$ cat config.mk
export PLATFORM = ihp-sg13g2
export DESIGN_NAME = axi4_burst_memory_peripheral
export DESIGN_NICKNAME = d
export VERILOG_FILES = /design/src/rtl/axi.sv /design/src/rtl/axi4_burst_address_generator.sv /design/src/rtl/axi4_burst_memory_peripheral.sv
export SDC_FILE = /design/constraint.sdc
export NUM_CORES = 1
export LEC_CHECK = 0
export ABC_AREA = 1
export BUFFER_PORTS_ARGS = -buffer_cell sg13g2_buf_2
export CORE_MARGIN = 20
export CORE_UTILIZATION = 67
export DETAILED_ROUTE_END_ITERATION = 12
export PLACE_DENSITY_LB_ADDON = 0.08
export SETUP_SLACK_MARGIN = 0.15
export SLEW_MARGIN = 20
export SYNTH_ARGS = -nofsm -noshare
export SYNTH_HDL_FRONTEND = slang
export SYNTH_HIERARCHICAL = 1
export SYNTH_SLANG_ARGS = --single-unit
$ cat constraint.sdc
create_clock -name clock -period 5.8 [get_ports clock]
set_clock_uncertainty 0.1 [all_clocks]
set_input_delay 0.29 -clock clock [delete_from_list [all_inputs] [get_ports clock]]
set_output_delay 0.29 -clock clock [all_outputs]
set_load 0.03 [all_outputs]
$ cat src/rtl/axi.sv
// Shared AXI4 encodings plus the write/read FSM state types used by the
// burst memory peripheral.
package axi;

  typedef enum logic [2:0] {
    BURST_FIXED = 3'b001,
    BURST_INCR  = 3'b010,
    BURST_WRAP  = 3'b100
  } burst_t;

  typedef enum logic [1:0] {
    RESP_OKAY   = 2'd0,
    RESP_EXOKAY = 2'd1,
    RESP_SLVERR = 2'd2,
    RESP_DECERR = 2'd3
  } resp_t;

  typedef enum logic [1:0] {
    W_IDLE,
    W_DATA,
    W_RESP
  } w_state_t;

  typedef enum logic {
    R_IDLE,
    R_DATA
  } r_state_t;

endpackage

$ cat src/rtl/axi4_burst_address_generator.sv
// Combinational next-beat address for FIXED/INCR/WRAP bursts; flags
// unsupported burst codes and WRAP lengths (those fall back to INCR).
module axi4_burst_address_generator
  import axi::*;
#(
  parameter int ADDRESS_WIDTH = 4,
  parameter int LEN_WIDTH     = 5
) (
  input  logic [ADDRESS_WIDTH-1:0] addr,
  input  logic [LEN_WIDTH-1:0]     len,
  input  logic [2:0]               burst,
  output logic [ADDRESS_WIDTH-1:0] next_addr,
  output logic                     illegal
);

  logic [ADDRESS_WIDTH-1:0] incr_addr;
  logic [ADDRESS_WIDTH-1:0] wrap_mask;
  logic [ADDRESS_WIDTH-1:0] wrap_addr;
  logic                     wrap_len_ok;

  // For legal WRAP lengths, len itself equals beats-1, i.e. the wrap mask.
  assign incr_addr   = addr + 1'b1;
  assign wrap_mask   = ADDRESS_WIDTH'(len);
  assign wrap_addr   = (addr & ~wrap_mask) | (incr_addr & wrap_mask);
  assign wrap_len_ok = (len == LEN_WIDTH'(1)) || (len == LEN_WIDTH'(3)) ||
                       (len == LEN_WIDTH'(7)) || (len == LEN_WIDTH'(15));

  always_comb begin
    next_addr = incr_addr;
    illegal   = 1'b0;
    case (burst)
      BURST_FIXED: next_addr = addr;
      BURST_INCR:  next_addr = incr_addr;
      BURST_WRAP: begin
        next_addr = wrap_len_ok ? wrap_addr : incr_addr;
        illegal   = ~wrap_len_ok;
      end
      default:     illegal = 1'b1;
    endcase
  end

endmodule

$ cat src/rtl/axi4_burst_memory_peripheral.sv
// AXI4 burst slave over a small byte-writable memory with independent
// write (AW/W/B) and read (AR/R) engines and a saturating error counter.
module axi4_burst_memory_peripheral
  import axi::*;
#(
  parameter int ADDRESS_WIDTH = 4,
  parameter int DATA_WIDTH    = 32,
  parameter int LEN_WIDTH     = 5
) (
  input  logic                      clock,
  input  logic                      reset_n,
  input  logic [ADDRESS_WIDTH-1:0]  awaddr,
  input  logic [LEN_WIDTH-1:0]      awlen,
  input  logic [2:0]                awburst,
  input  logic                      awvalid,
  output logic                      awready,
  input  logic [DATA_WIDTH-1:0]     wdata,
  input  logic [DATA_WIDTH/8-1:0]   wstrb,
  input  logic                      wlast,
  input  logic                      wvalid,
  output logic                      wready,
  output logic [1:0]                bresp,
  output logic                      bvalid,
  input  logic                      bready,
  input  logic [ADDRESS_WIDTH-1:0]  araddr,
  input  logic [LEN_WIDTH-1:0]      arlen,
  input  logic [2:0]                arburst,
  input  logic                      arvalid,
  output logic                      arready,
  output logic [DATA_WIDTH-1:0]     rdata,
  output logic [1:0]                rresp,
  output logic                      rlast,
  output logic                      rvalid,
  input  logic                      rready,
  output logic [7:0]                error_count
);

  localparam int STRB_WIDTH = DATA_WIDTH / 8;
  localparam int DEPTH      = 2 ** ADDRESS_WIDTH;

  // Assert asynchronously, release two clocks after reset_n rises.
  logic [1:0] rst_pipe;
  logic       rst_int;

  always_ff @(posedge clock or negedge reset_n) begin
    if (!reset_n) rst_pipe <= 2'b00;
    else          rst_pipe <= {rst_pipe[0], 1'b1};
  end
  assign rst_int = rst_pipe[1];

  logic [DATA_WIDTH-1:0] mem [DEPTH];

  w_state_t                 w_state, w_state_next;
  logic [ADDRESS_WIDTH-1:0] w_addr, w_addr_next;
  logic [LEN_WIDTH-1:0]     w_len, w_beat;
  logic [2:0]               w_burst;
  logic                     w_err, w_illegal, w_final, wlast_bad;
  logic                     aw_hs, w_hs, b_hs;

  assign aw_hs     = awvalid & awready;
  assign w_hs      = wvalid & wready;
  assign b_hs      = bvalid & bready;
  assign w_final   = (w_beat == w_len);
  assign wlast_bad = wlast ^ w_final;

  axi4_burst_address_generator #(
    .ADDRESS_WIDTH(ADDRESS_WIDTH),
    .LEN_WIDTH    (LEN_WIDTH)
  ) u_w_addr_gen (
    .addr     (w_addr),
    .len      (w_len),
    .burst    (w_burst),
    .next_addr(w_addr_next),
    .illegal  (w_illegal)
  );

  always_ff @(posedge clock or negedge rst_int) begin
    if (!rst_int) w_state <= W_IDLE;
    else          w_state <= w_state_next;
  end

  always_comb begin
    w_state_next = w_state;
    case (w_state)
      W_IDLE:  if (aw_hs)            w_state_next = W_DATA;
      W_DATA:  if (w_hs && w_final)  w_state_next = W_RESP;
      W_RESP:  if (b_hs)             w_state_next = W_IDLE;
      default:                       w_state_next = W_IDLE;
    endcase
  end

  always_comb begin
    awready = (w_state == W_IDLE);
    wready  = (w_state == W_DATA);
    bvalid  = (w_state == W_RESP);
    bresp   = (bvalid && w_err) ? RESP_SLVERR : RESP_OKAY;
  end

  // Errors accumulate over the burst and are counted once, on the last beat.
  always_ff @(posedge clock or negedge rst_int) begin
    if (!rst_int) begin
      w_addr      <= '0;
      w_len       <= '0;
      w_burst     <= BURST_INCR;
      w_beat      <= '0;
      w_err       <= 1'b0;
      error_count <= '0;
    end else if (aw_hs) begin
      w_addr  <= awaddr;
      w_len   <= awlen;
      w_burst <= awburst;
      w_beat  <= '0;
      w_err   <= 1'b0;
    end else if (w_hs) begin
      w_addr <= w_addr_next;
      w_beat <= w_beat + 1'b1;
      w_err  <= w_err | wlast_bad | w_illegal;
      if (w_final && (w_err | wlast_bad | w_illegal) && (error_count != 8'hFF))
        error_count <= error_count + 1'b1;
    end
  end

  always_ff @(posedge clock) begin
    if (w_hs) begin
      for (int b = 0; b < STRB_WIDTH; b++)
        if (wstrb[b]) mem[w_addr][b*8 +: 8] <= wdata[b*8 +: 8];
    end
  end

  r_state_t                 r_state, r_state_next;
  logic [ADDRESS_WIDTH-1:0] r_addr, r_addr_next;
  logic [LEN_WIDTH-1:0]     r_len, r_beat;
  logic [2:0]               r_burst;
  logic                     r_illegal, r_final, ar_hs, r_hs;

  assign ar_hs   = arvalid & arready;
  assign r_hs    = rvalid & rready;
  assign r_final = (r_beat == r_len);

  axi4_burst_address_generator #(
    .ADDRESS_WIDTH(ADDRESS_WIDTH),
    .LEN_WIDTH    (LEN_WIDTH)
  ) u_r_addr_gen (
    .addr     (r_addr),
    .len      (r_len),
    .burst    (r_burst),
    .next_addr(r_addr_next),
    .illegal  (r_illegal)
  );

  always_ff @(posedge clock or negedge rst_int) begin
    if (!rst_int) r_state <= R_IDLE;
    else          r_state <= r_state_next;
  end

  always_comb begin
    r_state_next = r_state;
    case (r_state)
      R_IDLE: if (ar_hs)            r_state_next = R_DATA;
      R_DATA: if (r_hs && r_final)  r_state_next = R_IDLE;
    endcase
  end

  always_comb begin
    arready = (r_state == R_IDLE);
    rvalid  = (r_state == R_DATA);
    rlast   = rvalid && r_final;
    rresp   = (rvalid && r_illegal) ? RESP_SLVERR : RESP_OKAY;
  end

  // rdata is loaded on the same edge as any write, so a colliding read sees old data.
  always_ff @(posedge clock or negedge rst_int) begin
    if (!rst_int) begin
      r_addr  <= '0;
      r_len   <= '0;
      r_burst <= BURST_INCR;
      r_beat  <= '0;
      rdata   <= '0;
    end else if (ar_hs) begin
      r_addr  <= araddr;
      r_len   <= arlen;
      r_burst <= arburst;
      r_beat  <= '0;
      rdata   <= mem[araddr];
    end else if (r_hs && !r_final) begin
      r_addr <= r_addr_next;
      r_beat <= r_beat + 1'b1;
      rdata  <= mem[r_addr_next];
    end
  end

endmodule

$ cat ihp-sg13g2_excerpts/config.mk
# Some lines of ihp-sg13g2/config.mk
# A value set with ?= is a default, which the design's own settings replace.
export DONT_USE_CELLS += \
sg13g2_lgcp_1 \
sg13g2_sighold \
sg13g2_slgcp_1 \
sg13g2_dfrbp_2
export MIN_ROUTING_LAYER    ?= Metal2
export MAX_ROUTING_LAYER    ?= Metal5
$ cat ihp-sg13g2_excerpts/tech.lef
# Some lines of ihp-sg13g2/lef/sg13g2_tech.lef
LAYER Metal2
  TYPE ROUTING ;
  DIRECTION VERTICAL ;
  PITCH 0.48 ;
  WIDTH 0.20 ;
END Metal2
LAYER Metal3
  TYPE ROUTING ;
  DIRECTION HORIZONTAL ;
  PITCH 0.42 ;
  WIDTH 0.20 ;
END Metal3
LAYER Metal4
  TYPE ROUTING ;
  DIRECTION VERTICAL ;
  PITCH 0.48 ;
  WIDTH 0.20 ;
END Metal4
LAYER Metal5
  TYPE ROUTING ;
  DIRECTION HORIZONTAL ;
  PITCH 0.42 ;
  WIDTH 0.20 ;
END Metal5
# Some lines of ihp-sg13g2/lef/sg13g2_stdcell.lef
SITE CoreSite
  CLASS CORE ;
  SIZE 0.48 BY 3.78 ;
END CoreSite
$ cat ihp-sg13g2_excerpts/setRC.tcl
# Some lines of ihp-sg13g2/setRC.tcl
# kohm/um and pF/um, for estimates until the routed wires are extracted.
set_layer_rc -layer Metal2 -resistance 2.53519E-03 -capacitance 1.69121E-04
set_layer_rc -layer Metal3 -resistance 1.54329E-03 -capacitance 1.82832E-04
set_layer_rc -layer Metal4 -resistance 6.31424E-04 -capacitance 1.66454E-04
set_layer_rc -layer Metal5 -resistance 6.84051E-04 -capacitance 8.57431E-05
set_wire_rc -signal -resistance 2.07259E-03 -capacitance 1.73072E-04
set_wire_rc -clock -resistance 2.48603E-03 -capacitance 1.44812E-04
$ cat ihp-sg13g2_excerpts/cells.lib
/* An excerpt, not the whole library; the values are those that the flow read. Cells: for some kinds
   of gate, the type with the most total area after synthesis of run 1. It also covers part of the
   worst setup path after synthesis of run 1. Delay tables are given for some arcs of that path, cut
   to the rows and columns near its slews and loads. Of an arc's conditions, only those that set its
   delay on the path are kept. The other tables are samples, cut to their first index points. Other
   cells, attributes and tables are omitted. */
/* ihp-sg13g2/lib/sg13g2_stdcell_typ_1p20V_25C.lib */
library (sg13g2_stdcell_typ_1p20V_25C) {
  delay_model : table_lookup;
  capacitive_load_unit (1,pf);
  leakage_power_unit : "1pW";
  time_unit : "1ns";
  voltage_unit : "1V";
  nom_temperature : 25;
  nom_voltage : 1.2;
  operating_conditions (sg13g2_stdcell_typ_1p20V_25C) {
    process : 1;
    temperature : 25;
    voltage : 1.2;
  }
  lu_table_template (TIMING_DELAY_7x7ds1) {
    variable_1 : input_net_transition;
    variable_2 : total_output_net_capacitance;
  }
  power_lut_template (passive_POWER_7x1ds1) {
    variable_1 : input_transition_time;
  }
  cell (sg13g2_a21oi_1) {
    area : 9.072;
    pin (Y) {
      direction : "output";
      function : "!((A1*A2)+B1)";
      max_capacitance : 0.3;
      timing () {
        related_pin : "B1";
        timing_sense : negative_unate;
        timing_type : combinational;
        when : "(A1 * !A2)";
        cell_rise (TIMING_DELAY_7x7ds1) {
          index_1 ("0.0186, 0.0966");
          index_2 ("0.001, 0.0234");
          values ( \
            "0.0442518, 0.177882", \
            "0.0714742, 0.213119" \
          );
        }
      }
    }
    pin (A1) {
      direction : "input";
      capacitance : 0.00301392;
    }
    pin (A2) {
      direction : "input";
      capacitance : 0.00304949;
    }
    pin (B1) {
      direction : "input";
      capacitance : 0.00287829;
    }
  }
  cell (sg13g2_buf_2) {
    area : 9.072;
    pin (X) {
      direction : "output";
      function : "A";
      max_capacitance : 0.6;
      timing () {
        related_pin : "A";
        timing_sense : positive_unate;
        timing_type : combinational;
        cell_fall (TIMING_DELAY_7x7ds1) {
          index_1 ("0.0186, 0.0966, 0.174");
          index_2 ("0.001, 0.0468, 0.078");
          values ( \
            "0.0610477, 0.122568, 0.157706", \
            "0.0973287, 0.160149, 0.195372", \
            "0.121182, 0.185907, 0.221283" \
          );
        }
      }
    }
    pin (A) {
      direction : "input";
      capacitance : 0.00261926;
    }
  }
  cell (sg13g2_buf_4) {
    area : 14.5152;
    cell_leakage_power : 337.354;
    pin (X) {
      direction : "output";
      function : "A";
      max_capacitance : 1.2;
    }
    pin (A) {
      direction : "input";
      capacitance : 0.00370215;
    }
  }
  cell (sg13g2_dfrbpq_1) {
    area : 48.9888;
    cell_leakage_power : 510.516;
    pin (Q) {
      direction : "output";
      function : "IQ";
      max_capacitance : 0.3;
      timing () {
        related_pin : "CLK";
        timing_sense : non_unate;
        timing_type : rising_edge;
        cell_rise (TIMING_DELAY_7x7ds1) {
          index_1 ("0.0186, 0.0966");
          index_2 ("0.001, 0.0234");
          values ( \
            "0.156312, 0.221556", \
            "0.193883, 0.259702" \
          );
        }
      }
    }
    pin (CLK) {
      direction : "input";
      capacitance : 0.00276968;
      internal_power () {
        rise_power (passive_POWER_7x1ds1) {
          index_1 ("0.0186, 0.0966, 0.174");
          values ( \
            "0.0110468, 0.0106605, 0.0106869" \
          );
        }
      }
    }
    pin (D) {
      direction : "input";
      capacitance : 0.00141962;
    }
    pin (RESET_B) {
      direction : "input";
      capacitance : 0.00508666;
    }
    ff (IQ,IQN) {
      clear : "RESET_B'";
      clocked_on : "CLK";
      next_state : "D";
    }
  }
  cell (sg13g2_inv_1) {
    area : 5.4432;
    cell_leakage_power : 63.0032;
    pin (Y) {
      direction : "output";
      function : "!(A)";
      max_capacitance : 0.3;
    }
    pin (A) {
      direction : "input";
      capacitance : 0.00286745;
    }
  }
  cell (sg13g2_nand2_1) {
    area : 7.2576;
    cell_leakage_power : 81.2456;
    pin (Y) {
      direction : "output";
      function : "!(A*B)";
      max_capacitance : 0.3;
      timing () {
        related_pin : "A";
        timing_sense : negative_unate;
        timing_type : combinational;
        cell_fall (TIMING_DELAY_7x7ds1) {
          index_1 ("0.0186, 0.0966");
          index_2 ("0.001, 0.0234, 0.039");
          values ( \
            "0.0301493, 0.124142, 0.187883", \
            "0.0529312, 0.165599, 0.230177" \
          );
        }
      }
    }
    pin (A) {
      direction : "input";
      capacitance : 0.00288593;
    }
    pin (B) {
      direction : "input";
      capacitance : 0.00297812;
    }
  }
  cell (sg13g2_o21ai_1) {
    area : 9.072;
    cell_leakage_power : 126.64;
    pin (Y) {
      direction : "output";
      function : "!((A1+A2)*B1)";
      max_capacitance : 0.3;
    }
    pin (A1) {
      direction : "input";
      capacitance : 0.00337155;
    }
    pin (A2) {
      direction : "input";
      capacitance : 0.0033406;
    }
    pin (B1) {
      direction : "input";
      capacitance : 0.00320963;
    }
  }
}
# Use of the excerpt's cells after synthesis of run 1
# synth_cells_by_type
lib_cell,count,total_area_um2
dfrbpq_1,592,29001.4
nand2_1,1392,10102.6
o21ai_1,675,6123.6
inv_1,437,2378.7
buf_4,111,1611.2
a21oi_1,176,1596.7
buf_2,162,1469.7
types not in the excerpt (26),1283,12702.3
all cells,4828,64986.0

# Cell delays on the worst setup path before layout of run 1
# Ideal clock, no wire load.
# synth_path_start
path_kind,reg-to-reg
launch_clock_arrival_ns,0.0000
# synth_arcs
lib_cell,arc,edges,input_transition_ns,load_pF,cell_delay_ns,t_out_ns
dfrbpq_1,CLK to Q,rise to rise,0.0000,0.0059,0.1617,0.1617
inv_1,A to Y,rise to fall,0.0361,0.0144,0.0592,0.2208
nor3_2,A to Y,fall to rise,0.0524,0.0149,0.1430,0.3638
inv_1,A to Y,rise to fall,0.1313,0.0061,0.0646,0.4284
a21oi_1,B1 to Y,fall to rise,0.0454,0.0029,0.0653,0.4938
nand2_1,A to Y,rise to fall,0.0558,0.0028,0.0495,0.5432
nand3_1,A to Y,fall to rise,0.0359,0.0039,0.0396,0.5828
buf_4,A to X,rise to rise,0.0395,0.0189,0.0967,0.6795
inv_1,A to Y,rise to fall,0.0369,0.0084,0.0439,0.7233
buf_8,A to X,fall to fall,0.0352,0.0258,0.0797,0.8030
buf_4,A to X,fall to fall,0.0258,0.0286,0.0851,0.8881
buf_2,A to X,fall to fall,0.0367,0.0306,0.1095,0.9976
nor3_1,A to Y,fall to rise,0.0589,0.0022,0.1012,1.0988
nand3b_1,A_N to Y,rise to rise,0.0704,0.0029,0.0827,1.1814
nand3_1,A to Y,rise to fall,0.0395,0.0028,0.0622,1.2437
nand2_1,A to Y,fall to rise,0.0574,0.0029,0.0396,1.2833
nand2_1,A to Y,rise to fall,0.0322,0.0028,0.0421,1.3254
nand3_1,A to Y,fall to rise,0.0348,0.0014,0.0318,1.3572
# synth_path_end
arrival_time_ns,1.3572
required_ns,5.5809
setup_slack_ns,4.2237

==> results.cfg, run 1 <==
[run_status]
status = finished, violations left
violations = fanout limit

[clock_tree]
cts_root_buf = buf_16
clockBufferDepth = 3
clock_sinks = 592
cts_tree = built
insertion_delay_ns = 0.34
cts_resized = 0
numCtsBuffers = 91
clk_pin_slew_ns = 0.03
htreeDepth = 4

[power]
power_frac_comb = 0.363
seqPwrFrac = 0.445
pwr-share-clk = 0.192
p_per_area_mw_per_mm2 = 263
p_leak_uw = 1.78
intPower_uw = 12600
switching_share = 0.341
vdd_drop_max_mv = 12.8
p_sw_uw = 6530

[timing]
drv_slew = 0
finalCritPeriodShare = 0.578
hold_viol = 0
finalSetupViolations = 0
fin_crit_ns = 3.35
slew_headroom = 0.673
fmax_mhz = 298
rsz0062_at_grt = no
fanout_violations = 1
worstMarginPinSlew_ns = 0.820
setup_tns_ns = 0

[worst_setup_path]
required_ns = 5.92
criticalPathCategory = flip-flop to flip-flop
critical-path-top-delay-family = buffers and inverters
slowest_delay_ns = 0.32
timing.critical_path.buf_inv = 9
reg2reg_depth = 22
r2r-end = rdata[21]
path_cells = inv_1 -> nand2_1 -> nor3_2 -> a21oi_1 -> nand2_1 -> nand3_1 -> inv_1 -> buf_1 -> buf_1 -> buf_1 -> buf_1 -> buf_1 -> buf_1 -> buf_1 -> nand2_1 -> nand3_1 -> nand3_1 -> nand2_1 -> nand2_1 -> nand2_1 -> nand2_1 -> nand3_1
regToRegSetupSlack_ns = 2.45
r2r_start = r_len[4]
crit_fanout = 8
cp-end-kind = flip-flop
setup.worst_path.start_class = flip-flop
arrival_ns = 3.47
crit_slowest_cell = nand3_1

[hold_path]
hp-start = awlen[3]
hold_path.class = input pin to flip-flop
min_path_cells = 2
holdPathEnd = w_len[3]

[cells_and_area]
nets = 5750
syn2layout_area_growth_pct = 12.3
final-instance-count-excl-fill = 5686
n_antenna_cell = 0
drive_gt1_frac = 0.0494

[global_routing]
overflow = 0
antenna_found_initial = 0
grtUsageTotal = 0.155
grt_pass1_vias = 32800
grt_pass1_wl_um = 227000
grt_max_degree = 17

[place]
place.gp.congestion = 0.524
io_buffers = 115
place.detailed.hpwl_um = 115000
dp_cells = 5578

[synth]
ys_top_cells_by_area = dfrbpq_1 45%, nand2_1 16%, nand3_1 9.7%
ys.flop_type = dfrbpq_1
synth-seq-cells = 592
netlist.area_leader.share = 0.446
yosysWarnings = 5
ys_seq_area_frac = 0.446
yosysTopAreaCell = dfrbpq_1
synthCells = 4828
avgSynthCellArea_um2 = 13.5
ys_top_cells_by_count = 1392 x nand2_1, 697 x nand3_1, 675 x o21ai_1
synthesis.area_mm2 = 0.0650
synth_cell_types = 33
synth_most_common_cell = nand2_1

[routing]
metal2_length_um = 69300
wl_um = 149000
remaining_drc_errors = 0
drtPass1Iterations = 7
vias_per_cell = 6.09
ant_nets = 0
wl_metal3_um = 66700
wl_per_cell_um = 26.1
wl_metal4_um = 12000
initialDrtViolationCount = 2366
vias = 34600

[floorplanning]
dieArea_mm2 = 0.124
pin_count = 118
die_h_um = 351
start_util = 0.682
die_w_um = 351
taps = 0
fp.coreArea_mm2 = 0.0952
rows = 81

[flow_run]
cap_violations = 0
[cells in the final DEF, fill, tap and decap left out, drive strengths merged]
cell type    count
tielo            2
nor3            27
a22oi            9
nand2b         115
mux2            14
dfrbpq         592
a21oi          177
nand2         1421
o21ai          675
tiehi          513
dlygate4sd3     11
nand3          697
nor4             1
inv            450
nand4            2
nor2b           51
xor2             4
nor2           152
buf            742
a21o             1
xnor2           17
and2             5
nand3b           8
[kinds of logic after synthesis]
| group | count (synthesis) | synth area share |
|---|---|---|
| AO/OA/AOI/OAI | 862 | 0.121 |
| flip-flops | 592 | 0.446 |
| buffers and inverters | 858 | 0.118 |
| other | 2 | 0.000223 |
| AND/OR/NAND/NOR | 2479 | 0.306 |
| XOR/XNOR | 21 | 0.00469 |
| multiplexers | 14 | 0.00391 |
[sequential cells by signal, summed over array words and instances (netlist names)]
name / count
r_len: 5
w_err: 1
r_addr: 4
r_beat: 5
w_beat: 5
rdata: 32
r_burst: 3
error_count: 8
w_addr: 4
w_len: 5
w_state: 2
rvalid: 1
w_burst: 3
mem: 512
rst_pipe: 2
[metal layers]
layer,global-route usage,part of all wire
Metal2,0.366,0.47
Metal3,0.252,0.45
Metal4,0.0127,0.081
Metal5,0,0.0041
[worst reg2reg max path: cells and delay by family (launching register included)]
kind	cells	stage delay (ns)
flip-flops	1	0.19
buffers and inverters	9	1.74
AND/OR/NAND/NOR	12	1.12
AO/OA/AOI/OAI	1	0.11
[stage by stage]
step | power, uW | hold slack [ns] | util | area [um2] | worst slack (ns)
6_report | 19200 | 0.0510 | 0.767 | 73000 | 2.45
5_1_grt | 20200 | 0.00178 | 0.767 | 73000 | 2.20
4_1_cts | 19000 | 0.00117 | 0.767 | 73000 | 2.60
3_5_place_dp | 15300 | 0.0893 | 0.718 | 68400 | 2.65
3_3_place_gp | 15100 | 0.0877 | 0.718 | 68400 | 2.83
2_1_floorplan | 13500 | 0.0836 | - | 68700 | 4.00
[power groups by stage]
stage	Sequential, uW	Clock, uW	Combinational [uW]
after floorplan	8400	0	5090
after global placement	8520	0	6560
after detailed placement	8560	0	6720
after CTS	8520	3680	6800
after global routing	8650	3830	7710
final	8530	3680	6960
[worst max path at each step]
stage                start              to  slack, ns  cells past startpoint
2_1_floorplan  rst_pipe[1]  error_count[0]       4.00                      0
4_1_cts           r_len[4]       rdata[21]       2.60                     22
6_report          r_len[4]       rdata[21]       2.45                     22
3_3_place_gp    r_burst[1]       rdata[21]       2.83                     21
3_5_place_dp      r_len[4]       rdata[17]       2.65                     22
5_1_grt           r_len[4]       rdata[21]       2.20                     22
[cell type report]
type	instances	area, um2
Multi-Input combinational cell	3376	28300
Tie cell	515	3740
Fill cell	4399	22200
Clock buffer	97	4400
Sequential cell	592	29000
Timing Repair Buffer	656	5070
Inverter	450	2480
[timing repair]
item                                   CTS  global route
setup buffers                            0             0
hold buffers                            11             0
endpoints found under the hold margin   12             0
Note: power is estimated with default switching activity, not from simulation.
==> inputs of run 2 (changes only) <==
--- a/config.mk
+++ b/config.mk
@@ -5,10 +5,10 @@
 export SDC_FILE = /design/constraint.sdc
 export NUM_CORES = 1
 export LEC_CHECK = 0
-export ABC_AREA = 1
+export ABC_AREA = 0
 export BUFFER_PORTS_ARGS = -buffer_cell sg13g2_buf_2
 export CORE_MARGIN = 20
-export CORE_UTILIZATION = 67
+export CORE_UTILIZATION = 62
 export DETAILED_ROUTE_END_ITERATION = 12
 export PLACE_DENSITY_LB_ADDON = 0.08
 export SETUP_SLACK_MARGIN = 0.15
==> constraint.sdc (replaced) <==
create_clock -name clock -period 3.5 [get_ports clock]
set_clock_uncertainty 0.1 [all_clocks]
set_input_delay 0.175 -clock clock [delete_from_list [all_inputs] [get_ports clock]]
set_output_delay 0.175 -clock clock [all_outputs]
set_load 0.03 [all_outputs]
==> run 2 against run 1 <==
Effect of this change: the run still ends with fanout limit unresolved; via count decreased by 32%; flip-flop and latch count stayed put; sequential power rose by 66%; cell count is 38% lower; non-clock buffer count fell by 167; critical path type unchanged; largest power group unchanged; highest routed layer unchanged.
==> results.cfg, run 2 <==
[synth]
yosysTopAreaCell = dfrbpq_1
avgSynthCellArea_um2 = 21.3
synth_cell_types = 35
ys_top_cells_by_area = dfrbpq_1 49%, mux2_1 22%, mux4_1 7.3%
yosysWarnings = 5
ys_seq_area_frac = 0.494
ys.flop_type = dfrbpq_1
ys_top_cells_by_count = 713 x mux2_1, 592 x dfrbpq_1, 242 x o21ai_1
netlist.area_leader.share = 0.494
synth_most_common_cell = mux2_1
synth-seq-cells = 592
synthCells = 2756
synthesis.area_mm2 = 0.0587

[cells_and_area]
n_antenna_cell = 0
largest_register_ffs = 512
largest_registers = mem x512, rdata x32, error_count x8
final_cell_mix = 713 x mux2_1, 592 x dfrbpq_1, 513 x tiehi
final_common_cell = mux2_1
max_flop_register = mem
nets = 3599
drive_gt1_frac = 0.0673
design_area_mm2 = 0.0681
syn2layout_area_growth_pct = 15.9

[floorplanning]
die_h_um = 348
dieArea_mm2 = 0.121
fp.coreArea_mm2 = 0.0929
pin_count = 118
start_util = 0.632
taps = 0
rows = 80
die_w_um = 348

[routing]
wl_metal4_um = 6920
wl_um = 130000
wl_metal3_um = 57500
ant_nets = 0
vias_per_cell = 6.70
vias = 23700
metal2_length_um = 65500
remaining_drc_errors = 0
initialDrtViolationCount = 1594
top_layer_used = Metal5
drtPass1Iterations = 5
wl_per_cell_um = 36.8

[timing]
fin_crit_ns = 2.66
hold_viol = 0
rsz0062_at_grt = no
setup_tns_ns = 0
finalCritPeriodShare = 0.761
finalSetupViolations = 0
fin_ws_ns = 0.836
fanout_violations = 1
timing.hold.ws_ns = 0.0693
slew_headroom = 0.623
drv_slew = 0
fmax_mhz = 375
worstMarginPinSlew_ns = 0.945

[global_routing]
grtUsageTotal = 0.137
grt_pass1_wl_um = 191000
grt_max_degree = 17
overflow = 0
antenna_found_initial = 0
grt_pass1_vias = 23800

[clock_tree]
numCtsBuffers = 91
cts_resized = 0
clk_pin_slew_ns = 0.02
htreeDepth = 4
cts_root_buf = buf_16
clockBufferDepth = 3
insertion_delay_ns = 0.34
cts_tree = built
postCtsSetupRepairBufs = 0
hold_buffers = 55
clock_sinks = 592

[power]
vdd_drop_max_mv = 14.4
p_per_area_mw_per_mm2 = 448
p_leak_uw = 2.04

[hold_path]
hold_path.class = input pin to flip-flop

[run_status]
violations = fanout limit
status = finished, violations left

[place]
io_buffers = 115
place.gp.congestion = 0.485
placed_cell_area_mm2 = 0.0628
pre_cts_ws_ns = 0.873
place.detailed.hpwl_um = 92700

[worst_setup_path]
r2r_start = r_burst[1]
critPathCapture = rdata[23]
criticalPathCategory = flip-flop to flip-flop
crit_slowest_cell = nor2b_1
critical-path-top-delay-family = simple AND/OR/NAND/NOR gates
timing.critical_path.buf_inv = 3
cp-startpoint = r_burst[1]
regToRegSetupSlack_ns = 0.84
r2r-end = rdata[23]
slowest_delay_ns = 0.49
setup.worst_path.start_class = flip-flop
reg2reg_depth = 12
arrival_ns = 2.78
path_cells = inv_1 -> nand2b_2 -> nor4_2 -> a21oi_1 -> xnor2_1 -> buf_1 -> nor2b_1 -> buf_1 -> a22oi_1 -> nand3_1 -> nand4_1 -> mux2_1
cp_num_cells = 12
cp-end-kind = flip-flop
crit_fanout = 8
crit_top_cell = buf_1
required_ns = 3.62

[flow_run]
cap_violations = 0
-- run 2: power by group --
group / switching (uW) / internal (uW)
combinational: 4860 / 5330
clock: 2050 / 4020
sequential: 1420 / 12800
total: 8330 / 22200
-- run 2: stage by stage --
| stage | util | instances | power, uW |
|---|---|---|---|
| floorplan | - | 3269 | 21600 |
| global placement | 0.676 | 3383 | 23800 |
| detailed placement | 0.676 | 3383 | 24200 |
| CTS | 0.733 | 3535 | 30300 |
| global route | 0.733 | 3535 | 31600 |
| finish | 0.733 | 3535 | 30500 |
-- run 2: tightest hold or removal path, delay by kind of cell --
family	cells	cell delay (ns)
AO/OA/AOI/OAI	2	0.09
XOR/XNOR	1	0.08
buffers and inverters	2	0.09
-- run 2: metal layers --
| metal | vias to the layer above | track usage |
|---|---|---|
| Metal1 | 11500 | - |
| Metal2 | 11300 | 0.334 |
| Metal3 | 909 | 0.220 |
| Metal4 | 12 | 0.00674 |
| Metal5 | - | 0.000224 |
-- run 2: cell type report --
| class | instances | area [um2] |
|---|---|---|
| inverters | 13 | 70.8 |
| flip-flops and latches | 592 | 29000 |
| repair buffers | 489 | 4290 |
| multi-input cells | 1829 | 26600 |
| fillers | 3788 | 24800 |
| clock buffers | 97 | 4400 |
| tie cells | 515 | 3740 |
-- run 2: logic make-up after synthesis --
group                  share of synthesized area
AO/OA/AOI/OAI                             0.0640
XOR/XNOR                                 0.00791
buffers and inverters                     0.0531
AND/OR/NAND/NOR                           0.0873
flip-flops                                 0.494
multiplexers                               0.294
other                                   0.000247
-- run 2: how the worst min path moves through the flow --
stage | start | endpoint | slack (ns) | depth (start not counted)
detailed placement | rst_pipe[0] | rst_pipe[1] | 0.09 | 0
floorplan | rst_pipe[0] | rst_pipe[1] | 0.08 | 0
global placement | rst_pipe[0] | rst_pipe[1] | 0.09 | 0
global route | wlast | w_err | 0.02 | 5
CTS | wlast | w_err | 0.01 | 5
finish | wlast | w_err | 0.07 | 5
